**src/rtl/count_sequence_monitor.sv**
```systemverilog
// count_sequence_monitor
//
// Watches the 4-bit count produced by a ripple counter and checks that every
// sample is the previous sample plus one (mod 16). After LOCK_N consecutive
// good steps the monitor locks. While locked it counts 15->0 wraps and step
// errors. Each new wrap count is offered to a reader over a valid/ready port.
//
// Ports
//   clock         in   rising-edge clock
//   reset         in   asynchronous, active-low; clears all state
//   bit_1..bit_4  in   counter value, bit_1 is the LSB
//   clear         in   synchronous clear of statistics and report port
//   locked        out  monitor is in the LOCKED state
//   wrap_pulse    out  one-cycle strobe per wrap seen while locked
//   wrap_count    out  wraps seen while locked, modulo 2^WRAP_W
//   err_count     out  step errors seen while locked, saturating
//   error         out  sticky step-error flag
//   report_valid  out  report_data holds unread data
//   report_ready  in   reader accepts the report
//   report_data   out  wrap_count snapshot taken at the last wrap
//   report_lost   out  sticky; an unread report was overwritten
module count_sequence_monitor #(
    parameter int WRAP_W = 8,
    parameter int ERR_W  = 4,
    parameter int LOCK_N = 2
) (
    input  logic              clock,
    input  logic              reset,
    input  logic              bit_1,
    input  logic              bit_2,
    input  logic              bit_3,
    input  logic              bit_4,
    input  logic              clear,
    output logic              locked,
    output logic              wrap_pulse,
    output logic [WRAP_W-1:0] wrap_count,
    output logic [ERR_W-1:0]  err_count,
    output logic              error,
    output logic              report_valid,
    input  logic              report_ready,
    output logic [WRAP_W-1:0] report_data,
    output logic              report_lost
);

    localparam logic [1:0] S_EMPTY   = 2'd0;
    localparam logic [1:0] S_ACQUIRE = 2'd1;
    localparam logic [1:0] S_LOCKED  = 2'd2;

    // good_run value at which the next good step completes acquisition
    localparam logic [3:0] LOCK_LAST = 4'(LOCK_N - 1);

    localparam logic [WRAP_W-1:0] WRAP_ONE = {{(WRAP_W-1){1'b0}}, 1'b1};
    localparam logic [ERR_W-1:0]  ERR_ONE  = {{(ERR_W-1){1'b0}}, 1'b1};

    function automatic logic [ERR_W-1:0] sat_inc(input logic [ERR_W-1:0] v);
        return (&v) ? v : (v + ERR_ONE);
    endfunction

    logic [1:0]        r_state;
    logic [3:0]        r_prev;
    logic [3:0]        r_good_run;
    logic              r_wrap_pulse;
    logic [WRAP_W-1:0] r_wrap_count;
    logic [ERR_W-1:0]  r_err_count;
    logic              r_error;
    logic              r_report_valid;
    logic [WRAP_W-1:0] r_report_data;
    logic              r_report_lost;

    logic [3:0]        w_cur;
    logic [3:0]        w_prev_inc;
    logic              w_good;
    logic              w_wrap;
    logic              w_step_err;
    logic [WRAP_W-1:0] w_wrap_next;

    assign w_cur       = {bit_4, bit_3, bit_2, bit_1};
    assign w_prev_inc  = r_prev + 4'd1;
    assign w_good      = (w_cur == w_prev_inc);
    // a good step out of 15 can only land on 0, so this is the 15->0 wrap
    assign w_wrap      = (r_state == S_LOCKED) && w_good && (r_prev == 4'hF);
    assign w_step_err  = (r_state == S_LOCKED) && !w_good;
    assign w_wrap_next = r_wrap_count + WRAP_ONE;

    // Sequence tracking FSM; clear never touches it
    always_ff @(posedge clock or negedge reset) begin
        if (!reset) begin
            r_state    <= S_EMPTY;
            r_prev     <= 4'd0;
            r_good_run <= 4'd0;
        end else begin
            r_prev <= w_cur;
            case (r_state)
                S_EMPTY: begin
                    // first sample only seeds prev; nothing to compare against
                    r_state    <= S_ACQUIRE;
                    r_good_run <= 4'd0;
                end
                S_ACQUIRE: begin
                    if (w_good) begin
                        if (r_good_run == LOCK_LAST) begin
                            r_state    <= S_LOCKED;
                            r_good_run <= 4'd0;
                        end else begin
                            r_good_run <= r_good_run + 4'd1;
                        end
                    end else begin
                        r_good_run <= 4'd0;
                    end
                end
                S_LOCKED: begin
                    if (!w_good) begin
                        r_state    <= S_ACQUIRE;
                        r_good_run <= 4'd0;
                    end
                end
                default: begin
                    r_state    <= S_EMPTY;
                    r_good_run <= 4'd0;
                end
            endcase
        end
    end

    // Statistics and report port; clear beats any same-edge wrap or error
    always_ff @(posedge clock or negedge reset) begin
        if (!reset) begin
            r_wrap_pulse   <= 1'b0;
            r_wrap_count   <= '0;
            r_err_count    <= '0;
            r_error        <= 1'b0;
            r_report_valid <= 1'b0;
            r_report_data  <= '0;
            r_report_lost  <= 1'b0;
        end else if (clear) begin
            r_wrap_pulse   <= 1'b0;
            r_wrap_count   <= '0;
            r_err_count    <= '0;
            r_error        <= 1'b0;
            r_report_valid <= 1'b0;
            r_report_data  <= '0;
            r_report_lost  <= 1'b0;
        end else begin
            r_wrap_pulse <= w_wrap;
            if (w_step_err) begin
                r_err_count <= sat_inc(r_err_count);
                r_error     <= 1'b1;
            end
            if (w_wrap) begin
                r_wrap_count   <= w_wrap_next;
                r_report_data  <= w_wrap_next;
                r_report_valid <= 1'b1;
                // unread data is being replaced; a same-edge read is not a loss
                if (r_report_valid && !report_ready) begin
                    r_report_lost <= 1'b1;
                end
            end else if (report_ready) begin
                r_report_valid <= 1'b0;
            end
        end
    end

    assign locked       = (r_state == S_LOCKED);
    assign wrap_pulse   = r_wrap_pulse;
    assign wrap_count   = r_wrap_count;
    assign err_count    = r_err_count;
    assign error        = r_error;
    assign report_valid = r_report_valid;
    assign report_data  = r_report_data;
    assign report_lost  = r_report_lost;

endmodule
```
**config.mk**
```make
export PLATFORM = asap7
export DESIGN_NAME = count_sequence_monitor
export DESIGN_NICKNAME = d
export VERILOG_FILES = /design/src/rtl/count_sequence_monitor.sv
export SDC_FILE = /design/constraint.sdc
export NUM_CORES = 1
export LEC_CHECK = 0
export BUFFER_PORTS_ARGS = -buffer_cell BUFx2_ASAP7_75t_R
export CAP_MARGIN = 20
export CELL_PAD_IN_SITES_DETAIL_PLACEMENT = 0
export CELL_PAD_IN_SITES_GLOBAL_PLACEMENT = 1
export CORE_ASPECT_RATIO = 0.6
export CORE_MARGIN = 1
export CORE_UTILIZATION = 43
export CORNER = BC
export CTS_CLUSTER_SIZE = 8
export DETAILED_ROUTE_END_ITERATION = 16
export GPL_TIMING_DRIVEN = 0
export PLACE_DENSITY_LB_ADDON = 0.1
export SYNTH_ARGS = -nofsm -noshare
export SYNTH_HDL_FRONTEND = slang
export SYNTH_SLANG_ARGS = --single-unit
export TNS_END_PERCENT = 50
```
**constraint.sdc**
```tcl
# times in ps, capacitances in fF
create_clock -name clock -period 400 [get_ports clock]
set_input_delay 40 -clock clock [delete_from_list [all_inputs] [get_ports clock]]
set_output_delay 40 -clock clock [all_outputs]
set_load 2 [all_outputs]
```
==> flow_summary.ini, run 1 <==
[setup_path]
r2r-start = r_prev[2]
start_kind = register
critPathKind = register to register
path_max_fanout = 10
cp-startpoint = r_prev[2]
crit_required_ps = 427
end_kind = register
worstPathArrival_ps = 240
crit_path_top_delay_cell = DFFASRHQNx1
cp_cell_sequence = AND2x2 -> OR4x1 -> NAND3x2 -> AND5x1 -> OA21x2
rr_worst_depth = 5
max_stage_delay_ps = 62

[sta]
hold_viol = 0
finalClockSkew_ps = 3.63
tns_ps = 0
slew_headroom_pct = 70.3
period_minus_slack_ps = 213
slew_violations = 0
rsz0062_at_grt = false
post-route-period-util_pct = 53.3
worst_pin_slew_ps = 95.0
timing.hold.ws_ps = 4.44
setup-violations-final = 0
fmax_mhz = 4690

[floorplanning]
core_area_sq_um = 50.7
num_io_pins = 33
dieArea_sq_um = 87.7
initial_core_util_pct = 45.3
die_h_um = 7.66
die_x_um = 11.4
rows = 20

[synth]
synthesis.instances = 163
seq_area_frac_synth_pct = 42.9
synth_cell_types = 33
avgSynthCellArea_sq_um = 0.141
netlist_area_sq_um = 23.0
yosysWarnings = 1
synth-seq-cells = 26

[routing]
drc = 0
vias_per_cell = 6.37
ant_nets = 0
firstDrtPassIters = 3
num_vias = 1701
routed_wl_um = 437
drtIter0Drc = 29
wl_per_cell_um = 1.64

[final_layout]
nets = 236
nFillCells = 280
antennaDiodeCount = 0
multi_input_area_sq_um = 10.7
drive_gt1_share_pct = 35.7
final_common_cell = BUFx2
final_cell_mix = BUFx2 (47), DFFASRHQNx1 (26), TIEHIx1 (26), INVx1 (25)
area_delta_synth_final_pct = 22.2
ff_latch_area_sq_um = 9.86

[cts]
h-tree-depth = 1
insertion_delay_ps = 38
cts-root-buf = BUFx2
clockBufferDepth = 2
cts_tree = built
cts_hold_buf = 2
numCtsBuffers = 3
clk_pin_slew_ps = 34
cts_resized = 0
post-cts-setup-buffer-count = 0
cts_sinks = 26

[pwr]
leakagePower_nw = 14.2
peakVddDrop_v = 0.00212
power.density_nw_per_um2 = 4460

[outcome]
status = finished clean

[place]
place_hpwl_um = 330
place.gp.congestion = 0.510
portBuffers = 31

[global_routing]
grt_max_degree = 27
track_usage_pct = 6.29
grt_pass1_wl_um = 727
grt_overflow = 0
first_global_vias = 1548

[hold_path]
hold_path_class = primary input to asynchronous set/reset pin

[flow_run]
cap_violations = 0
cell families (layout without fill, tap and decap cells):
group / Yosys count / count (layout) / share of synthesized area (%)
and+or+nand+nor: 59 / 59 / 25.7
xor gates and xnor gates: 2 / 2 / 1.46
DFF: 26 / 26 / 42.9
other: 1 / 26 / 0.190
AOI/OAI and AO/OA: 36 / 36 / 19.3
buffers and inverters: 39 / 78 / 10.5
where the power goes:
part | total, W | switching (W) | internal [W]
Clock | 0.0000431 | 0.0000312 | 0.0000118
Combinational | 0.0000223 | 0.0000141 | 0.00000817
Sequential | 0.0000600 | 0.00000142 | 0.0000585
Total | 0.000125 | 0.0000468 | 0.0000786
metrics by stage:
step                      total power, W  instances  setup slack [ps]  utilization, %  area, sq um
after floorplan                0.0000778        188               204               -         24.1
after global placement         0.0000831        259               197            54.2         27.5
after detailed placement       0.0000833        259               194            54.2         27.5
after CTS                       0.000126        265               190            55.1         27.9
after global routing            0.000130        267               183            55.4         28.1
final                           0.000125        267               187            55.4         28.1
Yosys cell counts:
cell	instances	share of area (%)
AOI211x1	3	2.3
OR3x2	1	0.44
NAND2x2	1	0.63
NOR2x1	9	3.4
OAI22x1	1	0.63
AND4x1	3	1.3
AND4x2	2	1.0
BUFx2	9	2.9
AND5x1	5	2.5
NAND3x1	1	0.70
AND2x2	5	1.9
BUFx3	1	0.38
AO32x1	1	0.51
OA31x2	3	2.9
OR4x1	5	2.2
AO31x2	1	1.0
XNOR2x1	1	0.76
XNOR2x2	1	0.70
AND3x1	7	2.7
OR2x2	1	0.38
DFFASRHQNx1	26	43
AO21x2	3	1.3
NAND3x2	1	1.3
INVx1	25	4.8
AO21x1	8	3.0
OA211x2	1	0.51
OA21x2	8	3.6
TIEHIx1	1	0.19
NAND2x1	8	3.0
AOI21x1	7	3.6
BUFx6f	4	2.5
OR3x1	9	3.4
NOR3x1	1	0.70
worst max-delay path, delay by kind of cell, from the launching register on:
| kind | cells | cell delay [ps] |
|---|---|---|
| compound gates | 1 | 16 |
| flops | 1 | 62 |
| simple gates | 4 | 121 |
state kept, by name (all words and copies together) (netlist names):
signal / flops
err_count: 4
error: 1
r_good_run: 4
r_prev: 4
r_state: 2
report_data: 8
report_lost: 1
report_valid: 1
wrap_pulse: 1
routing by layer:
| layer | global-route usage, % | wire length (um) | up-vias |
|---|---|---|---|
| M7 | 0 | 0 | - |
| M6 | 0 | 0 | 0 |
| M5 | 1.57 | 15 | 0 |
| M4 | 2.38 | 37 | 22 |
| M3 | 11.3 | 190 | 105 |
| M2 | 15.7 | 193 | 925 |
| M1 | - | - | 649 |
path summary, 6_finish.rpt:
path / endpoint / slack (ps)
setup / recovery: report_data[6] / 187
hold / removal: r_good_run[3] / 4
setup reg to reg: report_data[6] / 187
hold reg to reg: error / 40
max in group asynchronous: report_data[1] / 366
min in group clock: r_prev[0] / 11
area by class of cell:
cell class / count / share of cell area, %
Timing Repair Buffer: 35 / 9.08
Sequential cell: 26 / 35.1
Buffer: 14 / 4.72
Tap cell: 40 / 4.15
Inverter: 25 / 3.89
Clock buffer: 3 / 0.778
Tie cell: 26 / 4.05
Clock inverter: 1 / 0.259
Multi-Input combinational cell: 97 / 38.0
Power figures use the tool's default switching activity.
==> run 2, diff against run 1 <==
==> constraint.sdc (replaced) <==
# times in ps, capacitances in fF
create_clock -name clock -period 210 [get_ports clock]
set_input_delay 21 -clock clock [delete_from_list [all_inputs] [get_ports clock]]
set_output_delay 21 -clock clock [all_outputs]
set_load 2 [all_outputs]
==> flow_summary.ini, run 2 (same netlist as run 1, synthesis figures left out) <==
[routing]
drtIter0Drc = 25
wl_per_cell_um = 1.61
vias_per_cell = 6.35
routed_wl_um = 442
ant_nets = 0
num_vias = 1747
drc = 0
firstDrtPassIters = 2

[setup_path]
cp_cell_sequence = AND2x2 -> OR4x1 -> NAND3x2 -> AND5x1 -> OA21x2
max_stage_delay_ps = 56
crit_required_ps = 236
start_kind = register
end_kind = register
path_max_fanout = 10
crit_path_top_delay_cell = DFFASRHQNx1
critPathTopFamily = simple AND/OR/NAND/NOR gates
worst-path-buf-inv = 0
worstPathArrival_ps = 232
critPathKind = register to register

[global_routing]
gr-max-usage-layer = M2
grt_max_degree = 27
grt_util_m4_pct = 2.47
m3_usage_pct = 11.5
first_global_vias = 1580
track_usage_pct = 6.33
grt_overflow = 0
grtUsagem2_pct = 15.6
grt_pass1_wl_um = 733

[place]
place_hpwl_um = 330
portBuffers = 31
place_inst = 259
place.gp.congestion = 0.510

[sta]
timing.hold.ws_ps = -3.27
slew_violations = 0
setup-violations-final = 0
tns_ps = 0
worst_pin_slew_ps = 92.6
hold_viol = 4
slew_headroom_pct = 71.1
post-route-period-util_pct = 98.0
rsz0062_at_grt = false
fmax_mhz = 4860
period_minus_slack_ps = 206
finalClockSkew_ps = 3.97

[outcome]
violations = hold timing
status = finished with violations

[pwr]
seqPwrFrac_pct = 47.1
switchingPower_w = 0.0000900
swShare_pct = 37.2
power.density_nw_per_um2 = 8440
internal_power_w = 0.000152
pwr-share-comb_pct = 19.0
leakagePower_nw = 14.5
pwr-share-clk_pct = 33.9
peakVddDrop_v = 0.00382
total_power_w = 0.000242

[final_layout]
antennaDiodeCount = 0
area_delta_synth_final_pct = 24.8
nets = 244
stdcell_count = 275
final_cell_mix = BUFx2 (54), DFFASRHQNx1 (26), TIEHIx1 (26), INVx1 (25)
final_util_pct = 56.6
final_common_cell = BUFx2
largest_reg_flops = 8
drive_gt1_share_pct = 37.9

[cts]
cts_sinks = 26
cts_tree = built
numCtsBuffers = 3
cts_resized = 0
clk_pin_slew_ps = 34
h-tree-depth = 1
cts-root-buf = BUFx2
clockBufferDepth = 2
insertion_delay_ps = 38

[floorplanning]
dieArea_sq_um = 87.7
core_area_sq_um = 50.7
die_x_um = 11.4
initial_core_util_pct = 45.3
rows = 20
die_h_um = 7.66
num_io_pins = 33

[hold_path]
hold_path_class = primary input to asynchronous set/reset pin

[flow_run]
cap_violations = 0
-- run 2: changes by cell type in the layout (fill, tap and decap cells not counted), sizes merged --
cell	change
BUF	+8
-- run 2: worst paths after layout --
kind                           start              to  slack [ps]  cells past startpoint
min reg2reg                    error           error          39                      1
max                        r_prev[2]  report_data[6]           4                      5
max in group asynchronous      reset  report_data[1]         184                      2
min                            reset   r_good_run[3]          -3                      2
min in group clock             bit_1       r_prev[0]           7                      3
max reg2reg                r_prev[2]  report_data[6]           4                      5
-- run 2: per-stage QoR --
step,setup slack [ps],cell area [sq um]
after CTS,5.97,28.7
final,4.27,28.7
after global placement,6.53,27.5
after floorplan,13.8,24.1
after global routing,0.456,28.7
after detailed placement,4.48,27.5
-- run 2: what timing repair did --
item	in CTS	in global routing
endpoints found under the hold margin	35	0
setup buffers	1	0
hold buffers	11	0
setup endpoints to repair	2	0
-- run 2: area by class of cell --
class | count | area [sq um]
repair buffers | 43 | 3.15
plain buffers | 14 | 1.33
clock inverters | 1 | 0.0729
inverters | 25 | 1.09
tie cells | 26 | 1.14
fillers | 283 | 22.0
clock buffers | 3 | 0.219
well taps | 40 | 1.17
multi-input cells | 97 | 10.7
flip-flops and latches | 26 | 9.86
-- run 2: power by group through the flow --
stage               Sequential, W  Clock (W)  Combinational [W]
finish                   0.000114  0.0000821          0.0000461
global route             0.000114  0.0000893          0.0000484
CTS                      0.000114  0.0000842          0.0000461
detailed placement       0.000118          0          0.0000408
global placement         0.000118          0          0.0000405
floorplan                0.000118          0          0.0000305
-- run 2: per-layer routing --
layer,wire length (um),vias to the layer above
M3,193,111
M5,15,0
M7,0,-
M4,37,22
M6,0,0
M2,195,948
M1,-,666
==> run 3, diff against run 2 <==
--- a/config.mk
+++ b/config.mk
@@ -13,6 +13,7 @@
 export CORE_MARGIN = 1
 export CORE_UTILIZATION = 43
 export CORNER = BC
+export CTS_BUF_LIST = BUFx16f_ASAP7_75t_R
 export CTS_CLUSTER_SIZE = 8
 export DETAILED_ROUTE_END_ITERATION = 16
 export GPL_TIMING_DRIVEN = 0
==> flow_summary.ini, run 3 (same netlist as run 1, synthesis figures left out) <==
[routing]
firstDrtPassIters = 4
wl_per_cell_um = 1.64
drc = 0
routed_wl_um = 440
vias_per_cell = 6.36
drtIter0Drc = 28
ant_nets = 0
num_vias = 1711

[setup_path]
rr_worst_depth = 8
critPathTopFamily = compound AO/OA/AOI/OAI gates
start_kind = register
path_max_fanout = 10
worstPathArrival_ps = 218
crit_path_top_delay_cell = DFFASRHQNx1
critPathKind = register to register
cp_common_cell = BUFx3
max_stage_delay_ps = 45
path_depth = 8
cp_cell_sequence = BUFx3 -> BUFx3 -> NAND2x1 -> AO21x1 -> AO32x1 -> BUFx6f -> AND4x2 -> OA21x2
end_kind = register
crit_required_ps = 225
worst-path-buf-inv = 3

[floorplanning]
rows = 20
num_io_pins = 33
core_area_sq_um = 50.7
die_h_um = 7.66
dieArea_sq_um = 87.7
die_x_um = 11.4
initial_core_util_pct = 45.3

[final_layout]
drive_gt1_share_pct = 36.2
fin_area_sq_um = 29.0
area_delta_synth_final_pct = 26.2
antennaDiodeCount = 0
final_common_cell = BUFx2
nets = 238
final_util_pct = 57.2
final_cell_mix = BUFx2 (44), DFFASRHQNx1 (26), TIEHIx1 (26), INVx1 (25)
largest_reg_flops = 8

[sta]
period_minus_slack_ps = 202
tns_ps = 0
rsz0062_at_grt = false
hold_viol = 0
fmax_mhz = 4940
slew_headroom_pct = 71.2
finalClockSkew_ps = 1.58
setup-violations-final = 0
slew_violations = 0
post-route-period-util_pct = 96.3
worst_pin_slew_ps = 92.1

[pwr]
power.density_nw_per_um2 = 12500
peakVddDrop_v = 0.00798
leakagePower_nw = 15.1

[global_routing]
grt_overflow = 0
grt_pass1_wl_um = 728
first_global_vias = 1557
track_usage_pct = 6.33
grt_max_degree = 27

[place]
place_hpwl_um = 330
portBuffers = 31
place.gp.congestion = 0.510
placed_area_sq_um = 27.5

[cts]
cts-root-buf = BUFx16f
numCtsBuffers = 3
insertion_delay_ps = 29
clk_pin_slew_ps = 9
cts_tree = built
cts_resized = 0
cts_sinks = 26
clockBufferDepth = 2
h-tree-depth = 1

[flow_run]
cap_violations = 0

[outcome]
status = finished clean

[hold_path]
hold_path_class = primary input to asynchronous set/reset pin
run 3: cell type report:
type | count | area (sq um)
clock inverter | 1 | 0.0729
sequential | 26 | 9.86
tie | 26 | 1.14
timing repair buffer | 37 | 2.73
fill | 279 | 21.7
buffer | 14 | 1.33
multi-input combinational | 97 | 10.7
tap | 40 | 1.17
inverter | 25 | 1.09
clock buffer | 3 | 0.962
run 3: worst paths after layout:
check,slack [ps],start,endpoint
worst min-delay path,1,reset,r_good_run[3]
worst max-delay path,8,r_prev[2],err_count[3]
worst min register to register,40,error,error
max in group asynchronous,185,reset,report_data[1]
worst max register to register,8,r_prev[2],err_count[3]
min in group clock,6,bit_1,r_prev[0]
run 3: power by group:
part / switching [W] / leakage, nW / internal (W)
Combinational: 0.0000277 / 11.4 / 0.0000165
Clock: 0.0000700 / 1.03 / 0.000133
Sequential: 0.00000227 / 2.69 / 0.000113
Total: 0.000100 / 15.1 / 0.000263
run 3: repair_timing:
action / CTS / global route
setup buffers: 0 / 2
hold buffers: 4 / 0
hold endpoints to repair: 4 / 0
setup endpoints to repair: 0 / 3
run 3: routing by layer:
layer / up-vias / routed length [um] / global-route usage [%]
M1: 653 / - / -
M2: 920 / 193 / 15.6
M3: 114 / 190 / 11.4
M4: 24 / 40 / 2.60
M5: 0 / 15 / 1.57
M6: 0 / 0 / 0
M7: - / 0 / 0
run 3: metrics by stage:
step | hold WS (ps) | total power [W] | cells | setup WS, ps
final | 1.40 | 0.000363 | 269 | 7.71
after global routing | 6.39 | 0.000374 | 269 | 5.05
after CTS | 5.66 | 0.000365 | 267 | 2.61
after detailed placement | 25.8 | 0.000159 | 259 | 4.48
after global placement | 25.2 | 0.000158 | 259 | 6.53
after floorplan | 4.10 | 0.000148 | 188 | 13.8
run 3: worst register-to-register path, delay by kind of cell (launching register included):
kind	cells	stage delay [ps]
compound gates	3	56
simple gates	2	37
flops	1	45
buf+inv	3	51
